===== src/rtl/intersection_scheduler_if.sv =====
// Signal bundle between the intersection scheduler and its surroundings.
// There is no valid/ready handshake: tick is a one-clk enable and the requests are sampled every clk.
interface intersection_scheduler_if #(
  parameter int TW = 5
);
  logic          tick;
  logic          ped_req_ns;
  logic          ped_req_ew;
  logic          emerg_req;
  logic          emerg_dir;
  logic [2:0]    light_ns;
  logic [2:0]    light_ew;
  logic          walk_ns;
  logic          walk_ew;
  logic [TW-1:0] remaining_time;
  logic [2:0]    phase;

  modport master (
    output tick, ped_req_ns, ped_req_ew, emerg_req, emerg_dir,
    input  light_ns, light_ew, walk_ns, walk_ew, remaining_time, phase
  );

  modport slave (
    input  tick, ped_req_ns, ped_req_ew, emerg_req, emerg_dir,
    output light_ns, light_ew, walk_ns, walk_ew, remaining_time, phase
  );
endinterface


===== src/rtl/intersection_scheduler.sv =====
// Two-approach (NS/EW) phase scheduler: green/yellow/all-red sequencing timed by a 1 Hz tick,
// with pedestrian-driven green truncation and emergency preemption. The FSM state is visible on phase.
module intersection_scheduler #(
  parameter int TW          = 5,
  parameter int GREEN_TIME  = 20,
  parameter int YELLOW_TIME = 3,
  parameter int ALLRED_TIME = 2,
  parameter int SHORT_TIME  = 5
) (
  input logic                    clk,
  input logic                    reset,
  intersection_scheduler_if.slave bus
);
  localparam logic [2:0] ALL_RED   = 3'd0;
  localparam logic [2:0] NS_GREEN  = 3'd1;
  localparam logic [2:0] NS_YELLOW = 3'd2;
  localparam logic [2:0] EW_GREEN  = 3'd3;
  localparam logic [2:0] EW_YELLOW = 3'd4;

  localparam logic [2:0] RED = 3'b100;
  localparam logic [2:0] YEL = 3'b010;
  localparam logic [2:0] GRN = 3'b001;

  localparam logic [TW-1:0] ONE      = TW'(1);
  localparam logic [TW-1:0] GREEN_T  = TW'(GREEN_TIME);
  localparam logic [TW-1:0] YELLOW_T = TW'(YELLOW_TIME);
  localparam logic [TW-1:0] ALLRED_T = TW'(ALLRED_TIME);
  localparam logic [TW-1:0] SHORT_T  = TW'(SHORT_TIME);

  logic [2:0]    state, state_d;
  logic [TW-1:0] rem, rem_d;
  logic          last_dir, last_d;
  logic          pend_ns, pend_ns_d, pend_ew, pend_ew_d;
  logic          trunc_done, trunc_d;
  logic          walk_ns_q, walk_ns_d, walk_ew_q, walk_ew_d;
  logic [2:0]    light_ns_q, light_ns_d, light_ew_q, light_ew_d;
  logic          go_ew, is_ew, opp_pend;

  // State register
  always_ff @(posedge clk or posedge reset) begin
    if (reset) begin
      state      <= ALL_RED;
      rem        <= ALLRED_T;
      last_dir   <= 1'b1;
      pend_ns    <= 1'b0;
      pend_ew    <= 1'b0;
      trunc_done <= 1'b0;
      walk_ns_q  <= 1'b0;
      walk_ew_q  <= 1'b0;
      light_ns_q <= RED;
      light_ew_q <= RED;
    end else begin
      state      <= state_d;
      rem        <= rem_d;
      last_dir   <= last_d;
      pend_ns    <= pend_ns_d;
      pend_ew    <= pend_ew_d;
      trunc_done <= trunc_d;
      walk_ns_q  <= walk_ns_d;
      walk_ew_q  <= walk_ew_d;
      light_ns_q <= light_ns_d;
      light_ew_q <= light_ew_d;
    end
  end

  // Next-state logic; both greens share one branch, is_ew selects the approach
  always_comb begin
    state_d   = state;
    rem_d     = rem;
    last_d    = last_dir;
    pend_ns_d = pend_ns | bus.ped_req_ns;
    pend_ew_d = pend_ew | bus.ped_req_ew;
    trunc_d   = trunc_done;
    walk_ns_d = walk_ns_q;
    walk_ew_d = walk_ew_q;
    go_ew     = 1'b0;
    is_ew     = (state == EW_GREEN);
    opp_pend  = is_ew ? pend_ns : pend_ew;
    case (state)
      ALL_RED: begin
        if (bus.tick) begin
          if (rem == ONE) begin
            go_ew   = bus.emerg_req ? bus.emerg_dir : ~last_dir;
            rem_d   = GREEN_T;
            last_d  = go_ew;
            trunc_d = 1'b0;
            if (go_ew) begin
              state_d   = EW_GREEN;
              walk_ew_d = pend_ew_d;
              pend_ew_d = 1'b0;
            end else begin
              state_d   = NS_GREEN;
              walk_ns_d = pend_ns_d;
              pend_ns_d = 1'b0;
            end
          end else begin
            rem_d = rem - ONE;
          end
        end
      end
      NS_GREEN, EW_GREEN: begin
        if (bus.emerg_req && (bus.emerg_dir != is_ew)) begin
          state_d = is_ew ? EW_YELLOW : NS_YELLOW;
          rem_d   = YELLOW_T;
        end else if (bus.emerg_req) begin
          rem_d = rem;  // served approach holds its green while the emergency lasts
        end else if (bus.tick) begin
          if (rem == ONE) begin
            state_d = is_ew ? EW_YELLOW : NS_YELLOW;
            rem_d   = YELLOW_T;
          end else if (opp_pend && !trunc_done && (rem > SHORT_T)) begin
            rem_d   = SHORT_T;
            trunc_d = 1'b1;
          end else begin
            rem_d = rem - ONE;
          end
        end
      end
      NS_YELLOW, EW_YELLOW: begin
        if (bus.tick) begin
          if (rem == ONE) begin
            state_d = ALL_RED;
            rem_d   = ALLRED_T;
          end else begin
            rem_d = rem - ONE;
          end
        end
      end
      default: begin
        state_d = ALL_RED;
        rem_d   = ALLRED_T;
      end
    endcase
    if (state_d != NS_GREEN) walk_ns_d = 1'b0;
    if (state_d != EW_GREEN) walk_ew_d = 1'b0;
  end

  // Output logic: lights follow the next state so they register alongside it
  always_comb begin
    light_ns_d = RED;
    light_ew_d = RED;
    case (state_d)
      NS_GREEN:  light_ns_d = GRN;
      NS_YELLOW: light_ns_d = YEL;
      EW_GREEN:  light_ew_d = GRN;
      EW_YELLOW: light_ew_d = YEL;
      default: begin
        light_ns_d = RED;
        light_ew_d = RED;
      end
    endcase
  end

  assign bus.light_ns       = light_ns_q;
  assign bus.light_ew       = light_ew_q;
  assign bus.walk_ns        = walk_ns_q;
  assign bus.walk_ew        = walk_ew_q;
  assign bus.remaining_time = rem;
  assign bus.phase          = state;
endmodule


===== src/flat_wrapper.sv =====
// flat-port wrapper written by rule: the top's interface ports become plain ports
module intersection_scheduler_flat 
#(
  parameter int TW          = 5,
  parameter int GREEN_TIME  = 20,
  parameter int YELLOW_TIME = 3,
  parameter int ALLRED_TIME = 2,
  parameter int SHORT_TIME  = 5
)
  (clk, reset, bus_tick, bus_ped_req_ns, bus_ped_req_ew, bus_emerg_req, bus_emerg_dir, bus_light_ns, bus_light_ew, bus_walk_ns, bus_walk_ew, bus_remaining_time, bus_phase);
  intersection_scheduler_if #(.TW(TW)) bus_i ();
  input logic clk;
  input logic reset;
  input wire logic [$bits(bus_i.tick)-1:0] bus_tick;
  input wire logic [$bits(bus_i.ped_req_ns)-1:0] bus_ped_req_ns;
  input wire logic [$bits(bus_i.ped_req_ew)-1:0] bus_ped_req_ew;
  input wire logic [$bits(bus_i.emerg_req)-1:0] bus_emerg_req;
  input wire logic [$bits(bus_i.emerg_dir)-1:0] bus_emerg_dir;
  output wire logic [$bits(bus_i.light_ns)-1:0] bus_light_ns;
  output wire logic [$bits(bus_i.light_ew)-1:0] bus_light_ew;
  output wire logic [$bits(bus_i.walk_ns)-1:0] bus_walk_ns;
  output wire logic [$bits(bus_i.walk_ew)-1:0] bus_walk_ew;
  output wire logic [$bits(bus_i.remaining_time)-1:0] bus_remaining_time;
  output wire logic [$bits(bus_i.phase)-1:0] bus_phase;
  assign bus_i.tick = bus_tick;
  assign bus_i.ped_req_ns = bus_ped_req_ns;
  assign bus_i.ped_req_ew = bus_ped_req_ew;
  assign bus_i.emerg_req = bus_emerg_req;
  assign bus_i.emerg_dir = bus_emerg_dir;
  assign bus_light_ns = bus_i.light_ns;
  assign bus_light_ew = bus_i.light_ew;
  assign bus_walk_ns = bus_i.walk_ns;
  assign bus_walk_ew = bus_i.walk_ew;
  assign bus_remaining_time = bus_i.remaining_time;
  assign bus_phase = bus_i.phase;
  intersection_scheduler #(.TW(TW), .GREEN_TIME(GREEN_TIME), .YELLOW_TIME(YELLOW_TIME), .ALLRED_TIME(ALLRED_TIME), .SHORT_TIME(SHORT_TIME)) u_core (.clk(clk), .reset(reset), .bus(bus_i));
endmodule

===== config.mk =====
export PLATFORM = ihp-sg13g2
export DESIGN_NAME = intersection_scheduler_flat
export DESIGN_NICKNAME = d
export VERILOG_FILES = /design/src/rtl/intersection_scheduler_if.sv /design/src/rtl/intersection_scheduler.sv /design/src/flat_wrapper.sv
export SDC_FILE = /design/constraint.sdc
export NUM_CORES = 1
export LEC_CHECK = 0
export BUFFER_PORTS_ARGS = -buffer_cell sg13g2_buf_2
export CAP_MARGIN = 10
export CORE_ASPECT_RATIO = 0.9
export CORE_MARGIN = 20
export CORE_UTILIZATION = 50
export DETAILED_ROUTE_END_ITERATION = 7
export PLACE_DENSITY = 0.87
export SLEW_MARGIN = 20
export SYNTH_ARGS = -nofsm -noshare
export SYNTH_HDL_FRONTEND = slang
export SYNTH_SLANG_ARGS = --single-unit

===== constraint.sdc =====
create_clock -name clk -period 1.02 [get_ports clk]
set_input_delay 0.204 -clock clk [delete_from_list [all_inputs] [get_ports clk]]
set_output_delay 0.204 -clock clk [all_outputs]
set_load 0.01 [all_outputs]

## Word level (Yosys, flattened, before mapping)

Cells that the tools add are included.
W data, S select, Z words.

| storage, ports and cells | value |
|---|---|
| output and inout bits | 16 |
| register bits | 20 |

| operators by class | value |
|---|---|
| equal/unequal tests | 23 |
| $lt $le $gt $ge | 1 |
| bitwise operators | 3 |
| add/sub/neg operators | 1 |
| reductions and logical operators | 20 |
| multiplexer cells | 51 |

Operators by type and width:

| cell | number |
|---|---|
| $mux W5 | 9 |
| $mux W1 | 27 |
| $mux W3 | 9 |
| $reduce_bool A2 Y1 | 8 |
| $pmux W5 S3 | 1 |
| $ne A2 B2 Y1 const B | 7 |
| $eq A3 B2 Y1 const B | 4 |
| $pmux W3 S2 | 2 |
| $reduce_and A4 Y1 | 3 |
| $ne A3 B2 Y1 const B | 3 |
| $pmux W3 S3 | 1 |
| $reduce_and A8 Y1 | 1 |
| $eq A3 B1 Y1 const B | 2 |
| $eq A3 B3 Y1 const B | 2 |
| $eq A5 B1 Y1 const B | 1 |
| $gt A5 B3 Y1 const B | 1 |
| $sub A5 B1 Y5 const B | 1 |
| $ne A2 B1 Y1 const B | 2 |
| $reduce_or A2 Y1 | 2 |
| $logic_and A1 B1 Y1 | 3 |
| $logic_not A3 Y1 | 1 |
| $ne A3 B1 Y1 const B | 1 |
| $reduce_and A3 Y1 | 1 |
| $mux W2 | 1 |
| 5 further kinds | 6 |

## Depth between registers and ports, before layout

Gate-level depths: netlist of the first run.

| logic depth | value |
|---|---|
| depth after elaboration | 10 |
| mapped depth | 7 |

## Worst setup path before layout of the first run

Ideal clock, no wire load.

| timing path | value |
|---|---|
| path kind | flip-flop to flip-flop |
| from | register u_core.rem[0] (netlist: u_core.bus.remaining_time[0]) |
| to | register u_core.walk_ns_q (netlist: u_core.bus.walk_ns) |
| cell stages (with the launch flop) | 6 |
| arrival time | 1.026 ns |
| path slack | -0.124 ns |
| library setup time | 0.118 ns |
| path buffers | 0 |
| path through | dfrbpq_1 > and2_1 > nand3_1 > mux2_1 > nor3_2 > and3_1 |

| on the way | value |
|---|---|
| cells in the longest elaborated chain, start to end | 9 |
| elaborated cells on any way between the ends | 17 |
| those cells by class | eq/ne: 3; mux: 10; reduce/logical: 4 |

RTL lines:

| item | line | RTL |
|---|---|---|
| start, declared | intersection_scheduler.sv:31 | `logic [TW-1:0] rem, rem_d;` |
| start signal, assigned | intersection_scheduler.sv:54 | `rem <= rem_d;` |
| $eq A5 B1 Y1 (*) | intersection_scheduler.sv:82, intersection_scheduler.sv:108, intersection_scheduler.sv:121 |  |
| $mux W3 | intersection_scheduler.sv:108 | `if (rem == ONE) begin` |
| $mux W3 | intersection_scheduler.sv:107 | `end else if (bus.tick) begin` |
| $mux W3 | intersection_scheduler.sv:105 | `end else if (bus.emerg_req) begin` |
| $mux W3 | intersection_scheduler.sv:102 | `if (bus.emerg_req && (bus.emerg_dir != is_ew)) begin` |
| $pmux W3 S3 | intersection_scheduler.sv:79 | `case (state)` |
| $ne A3 B1 Y1 | intersection_scheduler.sv:134 | `if (state_d != NS_GREEN) walk_ns_d = 1'b0;` |
| $ne A2 B2 Y1 (no line) or $reduce_bool A2 Y1 (tied branches) | -- |  |
| $reduce_and A4 Y1 (no line) | -- |  |
| end signal, assigned | intersection_scheduler.sv:59 | `walk_ns_q <= walk_ns_d;` |
| end, declared | intersection_scheduler.sv:35 | `logic walk_ns_q, walk_ns_d, walk_ew_q, walk_ew_d;` |

Every way passes the cells marked *; elsewhere a longest branch is shown, timed or not.
A chain may end at the register's enable or synchronous reset.

## Worst setup path after layout of the first run

| timing path | value |
|---|---|
| from | register u_core.state[1] (netlist: u_core.bus.phase[1]) |
| to | register u_core.rem[4] (netlist: u_core.bus.remaining_time[4]) |

| on the way | value |
|---|---|
| cells in the longest elaborated chain, start to end | 10 |
| elaborated cells on any way between the ends | 23 |
| those cells by class | eq/ne: 9; mux: 7; reduce/logical: 7 |

RTL lines:

| item | line | RTL |
|---|---|---|
| start, declared | intersection_scheduler.sv:30 | `logic [2:0] state, state_d;` |
| start signal, assigned | intersection_scheduler.sv:53 | `state <= state_d;` |
| $eq A3 B2 Y1 | intersection_scheduler.sv:77, intersection_scheduler.sv:79 |  |
| $mux W1 | intersection_scheduler.sv:78 | `opp_pend = is_ew ? pend_ns : pend_ew;` |
| $logic_and A1 B1 Y1 (2 in series) | intersection_scheduler.sv:111 | `end else if (opp_pend && !trunc_done && (rem > SHORT_T)) begin` |
| $mux W5 | intersection_scheduler.sv:111 |  |
| $mux W5 | intersection_scheduler.sv:108 |  |
| $mux W5 | intersection_scheduler.sv:107 |  |
| $mux W5 | intersection_scheduler.sv:105 |  |
| $mux W5 | intersection_scheduler.sv:102 |  |
| $pmux W5 S3 | intersection_scheduler.sv:79 |  |

Several ways; a longest one is shown, not always the timed one. The select of a mux whose other input is x is not followed.

==> results of run 1 <==
sequential cells by signal (all words and copies together), names as in the netlist:
signal / count
u_core.bus.light_ew: 2
u_core.bus.light_ns: 3
u_core.bus.phase: 3
u_core.bus.remaining_time: 5
u_core.bus.walk_ew: 1
u_core.bus.walk_ns: 1
u_core.last_dir: 1
u_core.pend_ew: 1
u_core.pend_ns: 1
u_core.trunc_done: 1
what timing repair did:
action | CTS | global route
pin swaps | 11 | 21
setup buffers | 6 | 23
gates resized for setup | 13 | 32
hold endpoints to repair | 0 | 0
setup endpoints to repair | 18 | 18
logic make-up after synthesis:
family                 Yosys count  synth area share
AO/OA/AOI/OAI                   32             0.151
XOR/XNOR                         1           0.00655
buffers and inverters           20            0.0647
flip-flops                      19             0.420
multiplexers                     3            0.0246
AND/OR/NAND/NOR                 80             0.333
routing by layer:
layer / global-route usage / vias up
Metal5: 0.000956 / -
Metal4: 0.0126 / 10
Metal3: 0.120 / 246
Metal2: 0.210 / 815
Metal1: - / 765
cell type report:
class                      instances  area [µm²]
multi-input combinational        116        1250
timing repair buffer             105        1020
sequential                        19         943
fill                             121         561
clock buffer                       7        87.1
inverter                          15        85.3
clock inverter                     1        5.44
power by group through the flow:
stage,clock network (mW),registers [mW],logic [mW]
finish,0.412,1.16,0.740
global placement,0,1.16,0.498
CTS,0.384,1.15,0.582
detailed placement,0,1.16,0.517
global route,0.445,1.16,0.791
floorplan,0,1.19,0.246
stage by stage:
| step | std cells | TNS (ns) | hold slack (ns) | area [µm²] |
|---|---|---|---|---|
| finish | 263 | -2.62 | 0.254 | 3390 |
| global placement | 229 | -0.873 | 0.279 | 2830 |
| CTS | 242 | -0.851 | 0.231 | 3040 |
| detailed placement | 229 | -1.40 | 0.294 | 2830 |
| floorplan | 155 | -0.246 | 0.268 | 2250 |
| global route | 263 | -3.32 | 0.270 | 3390 |
worst max-delay path: stages, from the launching register on:
cell and delay (ns):
sg13g2_dfrbpq_2 0.26, sg13g2_nand3b_1 0.21, sg13g2_mux2_2 0.25, sg13g2_a22oi_1 0.11, sg13g2_buf_2 0.13, sg13g2_nand4_1 0.12, sg13g2_nand4_1 0.08
cell usage after synthesis (5+ instances only):
cell type | number | area [µm²]
sg13g2_and2_1 | 5 | 45.4
sg13g2_a22oi_1 | 5 | 54.2
sg13g2_nand2_1 | 14 | 102
sg13g2_nand3_1 | 5 | 45.4
sg13g2_nand2b_1 | 9 | 81.6
sg13g2_inv_1 | 15 | 81.6
sg13g2_nor2_1 | 15 | 109
sg13g2_a21o_1 | 5 | 63.5
sg13g2_nor2b_1 | 6 | 54.4
sg13g2_a21oi_1 | 12 | 109
sg13g2_nand4_1 | 8 | 87.1
sg13g2_dfrbpq_1 | 19 | 931
sg13g2_o21ai_1 | 7 | 63.5
worst paths after layout:
| kind | from | end | slack (ns) | cells past startpoint |
|---|---|---|---|---|
| hold reg to reg | u_core.last_dir | u_core.last_dir | 0.34 | 2 |
| setup / recovery | u_core.bus.phase[1] | u_core.bus.remaining_time[4] | -0.25 | 6 |
| max in group asynchronous | reset | u_core.bus.remaining_time[2] | 0.47 | 3 |
| hold / removal | bus_ped_req_ns | u_core.pend_ns | 0.25 | 3 |
| setup reg to reg | u_core.bus.phase[1] | u_core.bus.remaining_time[4] | -0.25 | 6 |
| min in group asynchronous | reset | u_core.pend_ew | 0.36 | 2 |
==> impl_summary.txt, run 1 <==
----------------------------------------------------
[Status]
  Run status ... finished, violations left
  Violations in the final reports ... setup timing

[Finish]
  Proportion of layout cells with a drive suffix above 1 ... 0.327
  Most frequent standard cell in the layout excluding fill and tap cells ... sg13g2_buf_1
  Number of nets in the layout ... 269
  Area Overhead vs Synth ... 52.8%
  Core occupancy in the finished layout ... 0.858
  Diode count ... 0
  Highest-count cells in the layout ignoring fill and taps ... 61 x sg13g2_buf_1, 33 x sg13g2_buf_2, 14 x sg13g2_inv_1

[Floorplanning]
  Tap cells ... 0
  Std-Cell Rows ... 15
  Area of the core ... 0.00395 mm²
  DIE WIDTH ... 110 µm
  Number of primary I/O pins ... 23
  Die area ... 0.0114 mm²
  Initial Util ... 0.561
  Die H ... 103 µm

[Power]
  Cell leakage power ... 69.4 nW
  Power per cell area ... 682 mW/mm²
  Clock share of power ... 0.178
  Proportion of total power due to net switching ... 0.282
  Share of total power in sequential cells ... 0.501
  Pwr Total ... 2.31 mW
  Combinational power share ... 0.320
  Int Pwr ... 1.66 mW
  Worst voltage drop across the vdd grid ... 6980 µV
  NetSw ... 0.651 mW

[Routing]
  Metal3 Wirelength ... 3230 µm
  Per-cell routed wire length ... 32.3 µm
  Detailed-router iteration count before antenna repair ... 4
  Number of design rule violations left after detail routing ... 0
  Vias/cell ... 6.98
  Number of DRC markers after the initial detailed-route iteration ... 360
  DR vias ... 1,836
  Top metal layer carrying routed signals ... Metal5
  Number of nets with antenna violations after routing ... 0
  Post-route Metal2 wirelength ... 3590 µm
  Routed Metal4 length ... 1620 µm
  Total Wirelength ... 8500 µm

[Clock tree]
  CTS tree ... built
  Clock buffer count from CTS ... 5
  Clock root cell ... sg13g2_buf_4
  Clk sinks ... 19
  Quantity of hold-fixing buffers added after cts ... 0
  Buffer levels on the longest clock path ... 2
  Worst-Skew Late Latency ... 0.19 ns
  Clock transition at the register clock pins on the worst setup and hold paths after CTS ... 0.05 ns
  Htree depth ... 2

[Flow run]
  Max_cap viols ... 0

[STA]
  Time the worst path needs with I/O delays and setup ... 1.27 ns
  Pins over their fanout limit ... 0
  Final hold violation count ... 0
  Max Freq ... 0.784 GHz
  Post-route clock skew ... 0.00393 ns
  Worst setup margin ... -0.255 ns
  Worst Tran Pin Value ... 0.219 ns
  Slew Limit Fails ... 0
  Post-route clock period utilization ... 1.25
  Unrepaired setup endpoints after global routing ... yes
  Remaining max-slew budget at the tightest pin ... 0.913
  Setup violators final ... 17

[Logic synthesis]
  Top flip-flop cell by instance count after synthesis ... sg13g2_dfrbpq_1
  Share of synthesized area occupied by flip-flops and latches ... 0.420
  Post-synthesis instance area ... 0.00222 mm²
  Post-Syn Instances ... 155
  Avg Synthesized Cell Area ... 14.3 µm²
  FF+latch count, synth ... 19
  Synth cell types ... 29
  Count of warnings emitted by yosys ... 1
  Total nets after synthesis ... 162

[GRT]
  Total Routing Usage GR ... 0.0827
  Global-route wire length before repair ... 10,300 µm
  Maximum number of pins on one net before global-route repair ... 9
  Total overflow reported by the global router ... 0
  Vias in the first global route ... 1,614
  Antenna violations before repair ... 0

[Setup path]
  Critical path endpoint category ... flip-flop
  Critical Path Start Type ... flip-flop
  Highest net fanout along the worst path ... 7
  Worst Path Arrival ... 1.34 ns
  Data required time at the worst endpoint ... 1.09 ns
  Worst Path Class, Setup ... flip-flop to flip-flop

[Worst hold path]
  Min-delay worst type ... input port to flip-flop

[Place]
  Sum of net half-perimeters after detailed placement ... 4410 µm
  Gp weighted congestion ... 0.495
  Port-buffer cells ... 22
  Post-Place Setup Slack ... -0.176 ns

----------------------------------------------------
Note: power is estimated with default switching activity, not from simulation.
==> inputs of run 2 (changes only) <==
--- a/config.mk
+++ b/config.mk
@@ -9,10 +9,10 @@
 export CAP_MARGIN = 10
 export CORE_ASPECT_RATIO = 0.9
 export CORE_MARGIN = 20
-export CORE_UTILIZATION = 50
+export CORE_UTILIZATION = 40
 export DETAILED_ROUTE_END_ITERATION = 7
-export PLACE_DENSITY = 0.87
 export SLEW_MARGIN = 20
 export SYNTH_ARGS = -nofsm -noshare
 export SYNTH_HDL_FRONTEND = slang
 export SYNTH_SLANG_ARGS = --single-unit
+export TNS_END_PERCENT = 1
==> impl_summary.txt, run 2 (synthesis results as in run 1) <==
----------------------------------------------------
[Status]
  Run status ... finished, violations left
  Violations in the final reports ... setup timing

[Floorplanning]
  Die area ... 0.0131 mm²
  Area of the core ... 0.00503 mm²
  Std-Cell Rows ... 17
  Initial Util ... 0.441
  Die H ... 111 µm
  Number of primary I/O pins ... 23
  DIE WIDTH ... 118 µm
  Tap cells ... 0

[Power]
  Power per cell area ... 701 mW/mm²
  Worst voltage drop across the vdd grid ... 5820 µV
  Pwr Total ... 2.12 mW
  Cell leakage power ... 141 nW

[Finish]
  Flip-flop count of the largest register after layout ... 5
  Multi-input logic area ... 0.00118 mm²
  Most frequent standard cell in the layout excluding fill and tap cells ... sg13g2_buf_1
  Diode count ... 0
  Core occupancy in the finished layout ... 0.601
  Combined flip-flop and latch cell area ... 942 µm²
  Filler instances ... 283
  Proportion of layout cells with a drive suffix above 1 ... 0.237
  Area Overhead vs Synth ... 36.3%
  Number of nets in the layout ... 251
  Highest-count cells in the layout ignoring fill and taps ... 55 x sg13g2_buf_1, 31 x sg13g2_buf_2, 15 x sg13g2_inv_1, 15 x sg13g2_nor2_1, 14 x sg13g2_nand2_1
  Number of cells in the finished layout apart from fillers ... 245
  Finished Cell Area ... 0.00302 mm²

[Setup path]
  Critical path endpoint category ... flip-flop
  Worst Path Arrival ... 1.20 ns
  Dominant delay contributor by cell family on the critical path ... simple AND/OR/NAND/NOR gates
  Critical Path Start Type ... flip-flop
  Bufs and invs on worst path ... 1
  Slowest CP cell ... sg13g2_dfrbpq_2
  Ordered list of cells on the worst path ... nor2b_2, nand3_1, buf_4, mux2_1, nor3_2, a21o_1
  Data required time at the worst endpoint ... 1.09 ns
  Largest incremental delay on the critical path ... 0.21 ns
  Worst Path Class, Setup ... flip-flop to flip-flop
  Highest net fanout along the worst path ... 6

[Clock tree]
  Buffer levels on the longest clock path ... 2
  Clock root cell ... sg13g2_buf_4
  Clock transition at the register clock pins on the worst setup and hold paths after CTS ... 0.04 ns
  Quantity of hold-fixing buffers added after cts ... 0
  CTS tree ... built
  Worst-Skew Late Latency ... 0.19 ns
  Htree depth ... 2
  Clk sinks ... 19
  Clock buffer count from CTS ... 5

[Routing]
  Number of design rule violations left after detail routing ... 0
  Total Wirelength ... 5360 µm
  Number of DRC markers after the initial detailed-route iteration ... 83
  DR vias ... 1,418
  Detailed-router iteration count before antenna repair ... 4
  Per-cell routed wire length ... 21.9 µm
  Number of nets with antenna violations after routing ... 0
  Vias/cell ... 5.79

[Place]
  Count of placed standard cells including taps ... 232
  Gp weighted congestion ... 0.484
  Area after detailed placement ... 0.00281 mm²
  Post-Place Setup Slack ... -0.160 ns
  Sum of net half-perimeters after detailed placement ... 4380 µm
  Port-buffer cells ... 22

[STA]
  Setup violators final ... 15
  Unrepaired setup endpoints after global routing ... yes
  Post-route clock skew ... 0.00393 ns
  Max Freq ... 0.883 GHz
  Aggregate negative setup slack ... -1.05 ns
  Time the worst path needs with I/O delays and setup ... 1.13 ns
  Hold_ws ... 0.231 ns
  Pins over their fanout limit ... 0
  Final hold violation count ... 0
  Worst setup margin ... -0.113 ns
  Post-route clock period utilization ... 1.11
  Worst Tran Pin Value ... 0.209 ns
  Remaining max-slew budget at the tightest pin ... 0.917
  Slew Limit Fails ... 0

[GRT]
  Total Routing Usage GR ... 0.0581
  Maximum number of pins on one net before global-route repair ... 9
  Global-route wire length before repair ... 8550 µm
  Total overflow reported by the global router ... 0
  Vias in the first global route ... 1,449
  Antenna violations before repair ... 0

[Flow run]
  Max_cap viols ... 0

[Worst hold path]
  Min-delay worst type ... input port to flip-flop

----------------------------------------------------
## run 2: changes by cell type in the layout (fill, tap and decap cells not counted), moves of 2 or more
cell / delta
sg13g2_nor2b_2: -2
sg13g2_a21oi_1: +3
sg13g2_buf_8: -10
sg13g2_a21oi_2: -3
sg13g2_nor2_2: -2
sg13g2_nand2_2: -3
sg13g2_buf_2: -2
sg13g2_nor3_1: +3
sg13g2_nor3_2: -3
sg13g2_nand2_1: +3
sg13g2_nor2_1: +2
sg13g2_buf_1: -6
sg13g2_nor2b_1: +2
## run 2: final timing paths
kind | from | to | cells past startpoint | slack [ns]
max | u_core.bus.remaining_time[1] | u_core.bus.light_ns[2] | 6 | -0.11
min | bus_ped_req_ew | u_core.pend_ew | 3 | 0.23
max reg2reg | u_core.bus.remaining_time[1] | u_core.bus.light_ns[2] | 6 | -0.11
min reg2reg | u_core.last_dir | u_core.last_dir | 2 | 0.32
max in group asynchronous | reset | u_core.bus.light_ew[2] | 3 | 0.48
min in group asynchronous | reset | u_core.bus.phase[2] | 2 | 0.26
## run 2: cell type report
cell class / instances / area share
Multi-Input combinational cell: 116 / 0.392
Sequential cell: 19 / 0.312
Timing Repair Buffer: 87 / 0.238
Clock buffer: 7 / 0.0288
Inverter: 15 / 0.0276
Clock inverter: 1 / 0.00180
## run 2: timing repair
| action | CTS | global route |
|---|---|---|
| pin swaps | 5 | 7 |
| resized for setup | 1 | 12 |
| setup buffers | 0 | 5 |
| setup endpoints to repair | 14 | 18 |
| cloned | 0 | 0 |
## run 2: worst min-delay path: stages
cell	delay (ns)
sg13g2_buf_2	0.05
sg13g2_nor2_1	0.04
sg13g2_nor2_1	0.06
## run 2: layer usage
layer	up-vias	routed length [µm]	GRT usage
Metal1	729	-	-
Metal3	28	2630	0.102
Metal4	0	121	0
Metal5	-	0	0
Metal2	661	2610	0.134
## run 2: where the power goes
group	internal, mW	switching, mW
sequential	1.10	0.0540
combinational	0.287	0.286
clock	0.205	0.179
==> inputs of run 3 (changes only) <==
--- a/config.mk
+++ b/config.mk
@@ -9,8 +9,10 @@
 export CAP_MARGIN = 10
 export CORE_ASPECT_RATIO = 0.9
 export CORE_MARGIN = 20
-export CORE_UTILIZATION = 40
+export CORE_UTILIZATION = 43
+export CTS_CLUSTER_SIZE = 7
 export DETAILED_ROUTE_END_ITERATION = 7
+export PLACE_DENSITY = 0.74
 export SLEW_MARGIN = 20
 export SYNTH_ARGS = -nofsm -noshare
 export SYNTH_HDL_FRONTEND = slang
==> impl_summary.txt, run 3 (synthesis results as in run 1) <==
----------------------------------------------------
[STA]
  Max Freq ... 0.880 GHz
  Worst setup margin ... -0.116 ns
  Slew Limit Fails ... 0
  Worst Tran Pin Value ... 0.207 ns
  Final hold violation count ... 0
  Time the worst path needs with I/O delays and setup ... 1.14 ns
  Pins over their fanout limit ... 0
  Setup violators final ... 13
  Remaining max-slew budget at the tightest pin ... 0.917
  Unrepaired setup endpoints after global routing ... yes
  Post-route clock period utilization ... 1.11
  Post-route clock skew ... 0.00516 ns

[Floorplanning]
  Area of the core ... 0.00484 mm²
  Std-Cell Rows ... 17
  DIE WIDTH ... 116 µm
  Tap cells ... 0
  Die H ... 108 µm
  Number of primary I/O pins ... 23
  Initial Util ... 0.457
  Die area ... 0.0125 mm²

[Worst hold path]
  Worst hold endpoint ... u_core.pend_ew
  Hold path startpoint ... bus_ped_req_ew
  Min-delay worst type ... input port to flip-flop
  Number of instances on the worst hold path ... 3

[Power]
  Cell leakage power ... 129 nW
  Power per cell area ... 706 mW/mm²
  Worst voltage drop across the vdd grid ... 10,400 µV
  Pwr Total ... 2.16 mW

[Routing]
  Post-route Metal2 wirelength ... 2800 µm
  Detailed-router iteration count before antenna repair ... 4
  Vias/cell ... 6.06
  DR vias ... 1,515
  Routed Metal4 length ... 630 µm
  Metal3 Wirelength ... 2250 µm
  Per-cell routed wire length ... 22.7 µm
  Number of nets with antenna violations after routing ... 0
  Number of DRC markers after the initial detailed-route iteration ... 170
  Total Wirelength ... 5680 µm
  Number of design rule violations left after detail routing ... 0

[Flow run]
  Max_cap viols ... 0

[Finish]
  Proportion of layout cells with a drive suffix above 1 ... 0.248
  Number of nets in the layout ... 256
  Flip-flop count of the largest register after layout ... 5
  Most frequent standard cell in the layout excluding fill and tap cells ... sg13g2_buf_1
  Highest-count cells in the layout ignoring fill and taps ... 59 x sg13g2_buf_1, 32 x sg13g2_buf_2, 15 x sg13g2_nor2_1
  Diode count ... 0
  Area Overhead vs Synth ... 38.2%
  Number of cells in the finished layout apart from fillers ... 250

[GRT]
  Global routing's busiest layer ... Metal2
  Vias in the first global route ... 1,433
  Metal3 global-route usage ... 0.0898
  Global-route wire length before repair ... 9010 µm
  Total Routing Usage GR ... 0.0631
  Antenna violations before repair ... 0
  Metal4 track demand over resource ... 0.00300
  Metal2 routing resource usage after global routing ... 0.171
  Total overflow reported by the global router ... 0
  Maximum number of pins on one net before global-route repair ... 9

[Clock tree]
  Quantity of hold-fixing buffers added after cts ... 0
  Worst-Skew Late Latency ... 0.19 ns
  Htree depth ... 2
  Buffer levels on the longest clock path ... 2
  CTS tree ... built
  Clock buffer count from CTS ... 5
  Clock root cell ... sg13g2_buf_4
  Clock transition at the register clock pins on the worst setup and hold paths after CTS ... 0.04 ns
  Clk sinks ... 19

[Setup path]
  Highest net fanout along the worst path ... 6
  Ordered list of cells on the worst path ... nor2b_2, nand3_1, mux2_1, nor3_2, and3_1
  Reg2reg end ... u_core.bus.walk_ns
  Critical Path Start Type ... flip-flop
  Worst Path Class, Setup ... flip-flop to flip-flop
  RR Startpoint ... u_core.bus.remaining_time[1]
  Cells on worst reg2reg path ... 5
  Largest incremental delay on the critical path ... 0.21 ns
  Data required time at the worst endpoint ... 1.09 ns
  Critical path endpoint category ... flip-flop
  Internal reg-to-reg setup slack ... -0.12 ns
  Slowest CP cell ... sg13g2_dfrbpq_2
  Worst Path Arrival ... 1.21 ns

[Place]
  Sum of net half-perimeters after detailed placement ... 4240 µm
  Count of placed standard cells including taps ... 233
  Port-buffer cells ... 22
  Gp weighted congestion ... 0.530

[Status]
  Run status ... finished, violations left
  Violations in the final reports ... setup timing

----------------------------------------------------
## run 3: changes by cell type in the layout (fill, tap and decap cells not counted), sizes merged
cell / change
buf: +5
## run 3: cell type report
type | count | area [µm²]
clock buffers | 7 | 87.1
clock inverters | 1 | 5.44
flip-flops and latches | 19 | 945
repair buffers | 92 | 757
fillers | 256 | 1780
multi-input cells | 116 | 1180
inverters | 15 | 85.3
## run 3: metal layers
metal / vias to the layer above / part of all wire
Metal1: 738 / -
Metal2: 683 / 0.49
Metal3: 94 / 0.40
Metal4: 0 / 0.11
Metal5: - / 0
## run 3: how the worst max path moves through the flow
| stage | startpoint | to | depth (start not counted) |
|---|---|---|---|
| after floorplan | u_core.bus.remaining_time[1] | u_core.bus.walk_ns | 5 |
| after global placement | bus_tick | u_core.bus.walk_ns | 6 |
| after detailed placement | bus_tick | u_core.bus.walk_ns | 6 |
| after CTS | u_core.bus.remaining_time[1] | u_core.bus.remaining_time[4] | 6 |
| after global routing | u_core.bus.phase[1] | u_core.bus.remaining_time[3] | 6 |
| final | u_core.bus.remaining_time[1] | u_core.bus.walk_ns | 5 |
## run 3: what timing repair did
item                                    CTS  global route
setup buffers                             3             6
endpoints found under the setup margin   16            18
pin swaps                                10            10
hold endpoints to repair                  0             0
gates resized for setup                  11            10
## run 3: where the power goes
group          switching (mW)  internal, mW  total [mW]
sequential             0.0465          1.11        1.15
combinational           0.317         0.306       0.623
clock                   0.179         0.205       0.384
total                   0.542          1.62        2.16
## run 3: stage by stage
| step | utilization | instance area (µm²) | TNS (ns) | setup slack [ns] | hold WS, ns |
|---|---|---|---|---|---|
| floorplan | - | 2250 | -0.338 | -0.0757 | 0.268 |
| global placement | 0.581 | 2820 | -0.701 | -0.0920 | 0.279 |
| detailed placement | 0.581 | 2820 | -1.19 | -0.135 | 0.287 |
| CTS | 0.615 | 2980 | -0.698 | -0.0912 | 0.217 |
| global route | 0.632 | 3060 | -2.04 | -0.209 | 0.223 |
| finish | 0.632 | 3060 | -1.01 | -0.116 | 0.224 |
## run 3: critical path: cells and delay by family, from the launching register on
family | cells | cell delay, ns
flops | 1 | 0.21
mux | 1 | 0.19
simple gates | 4 | 0.63
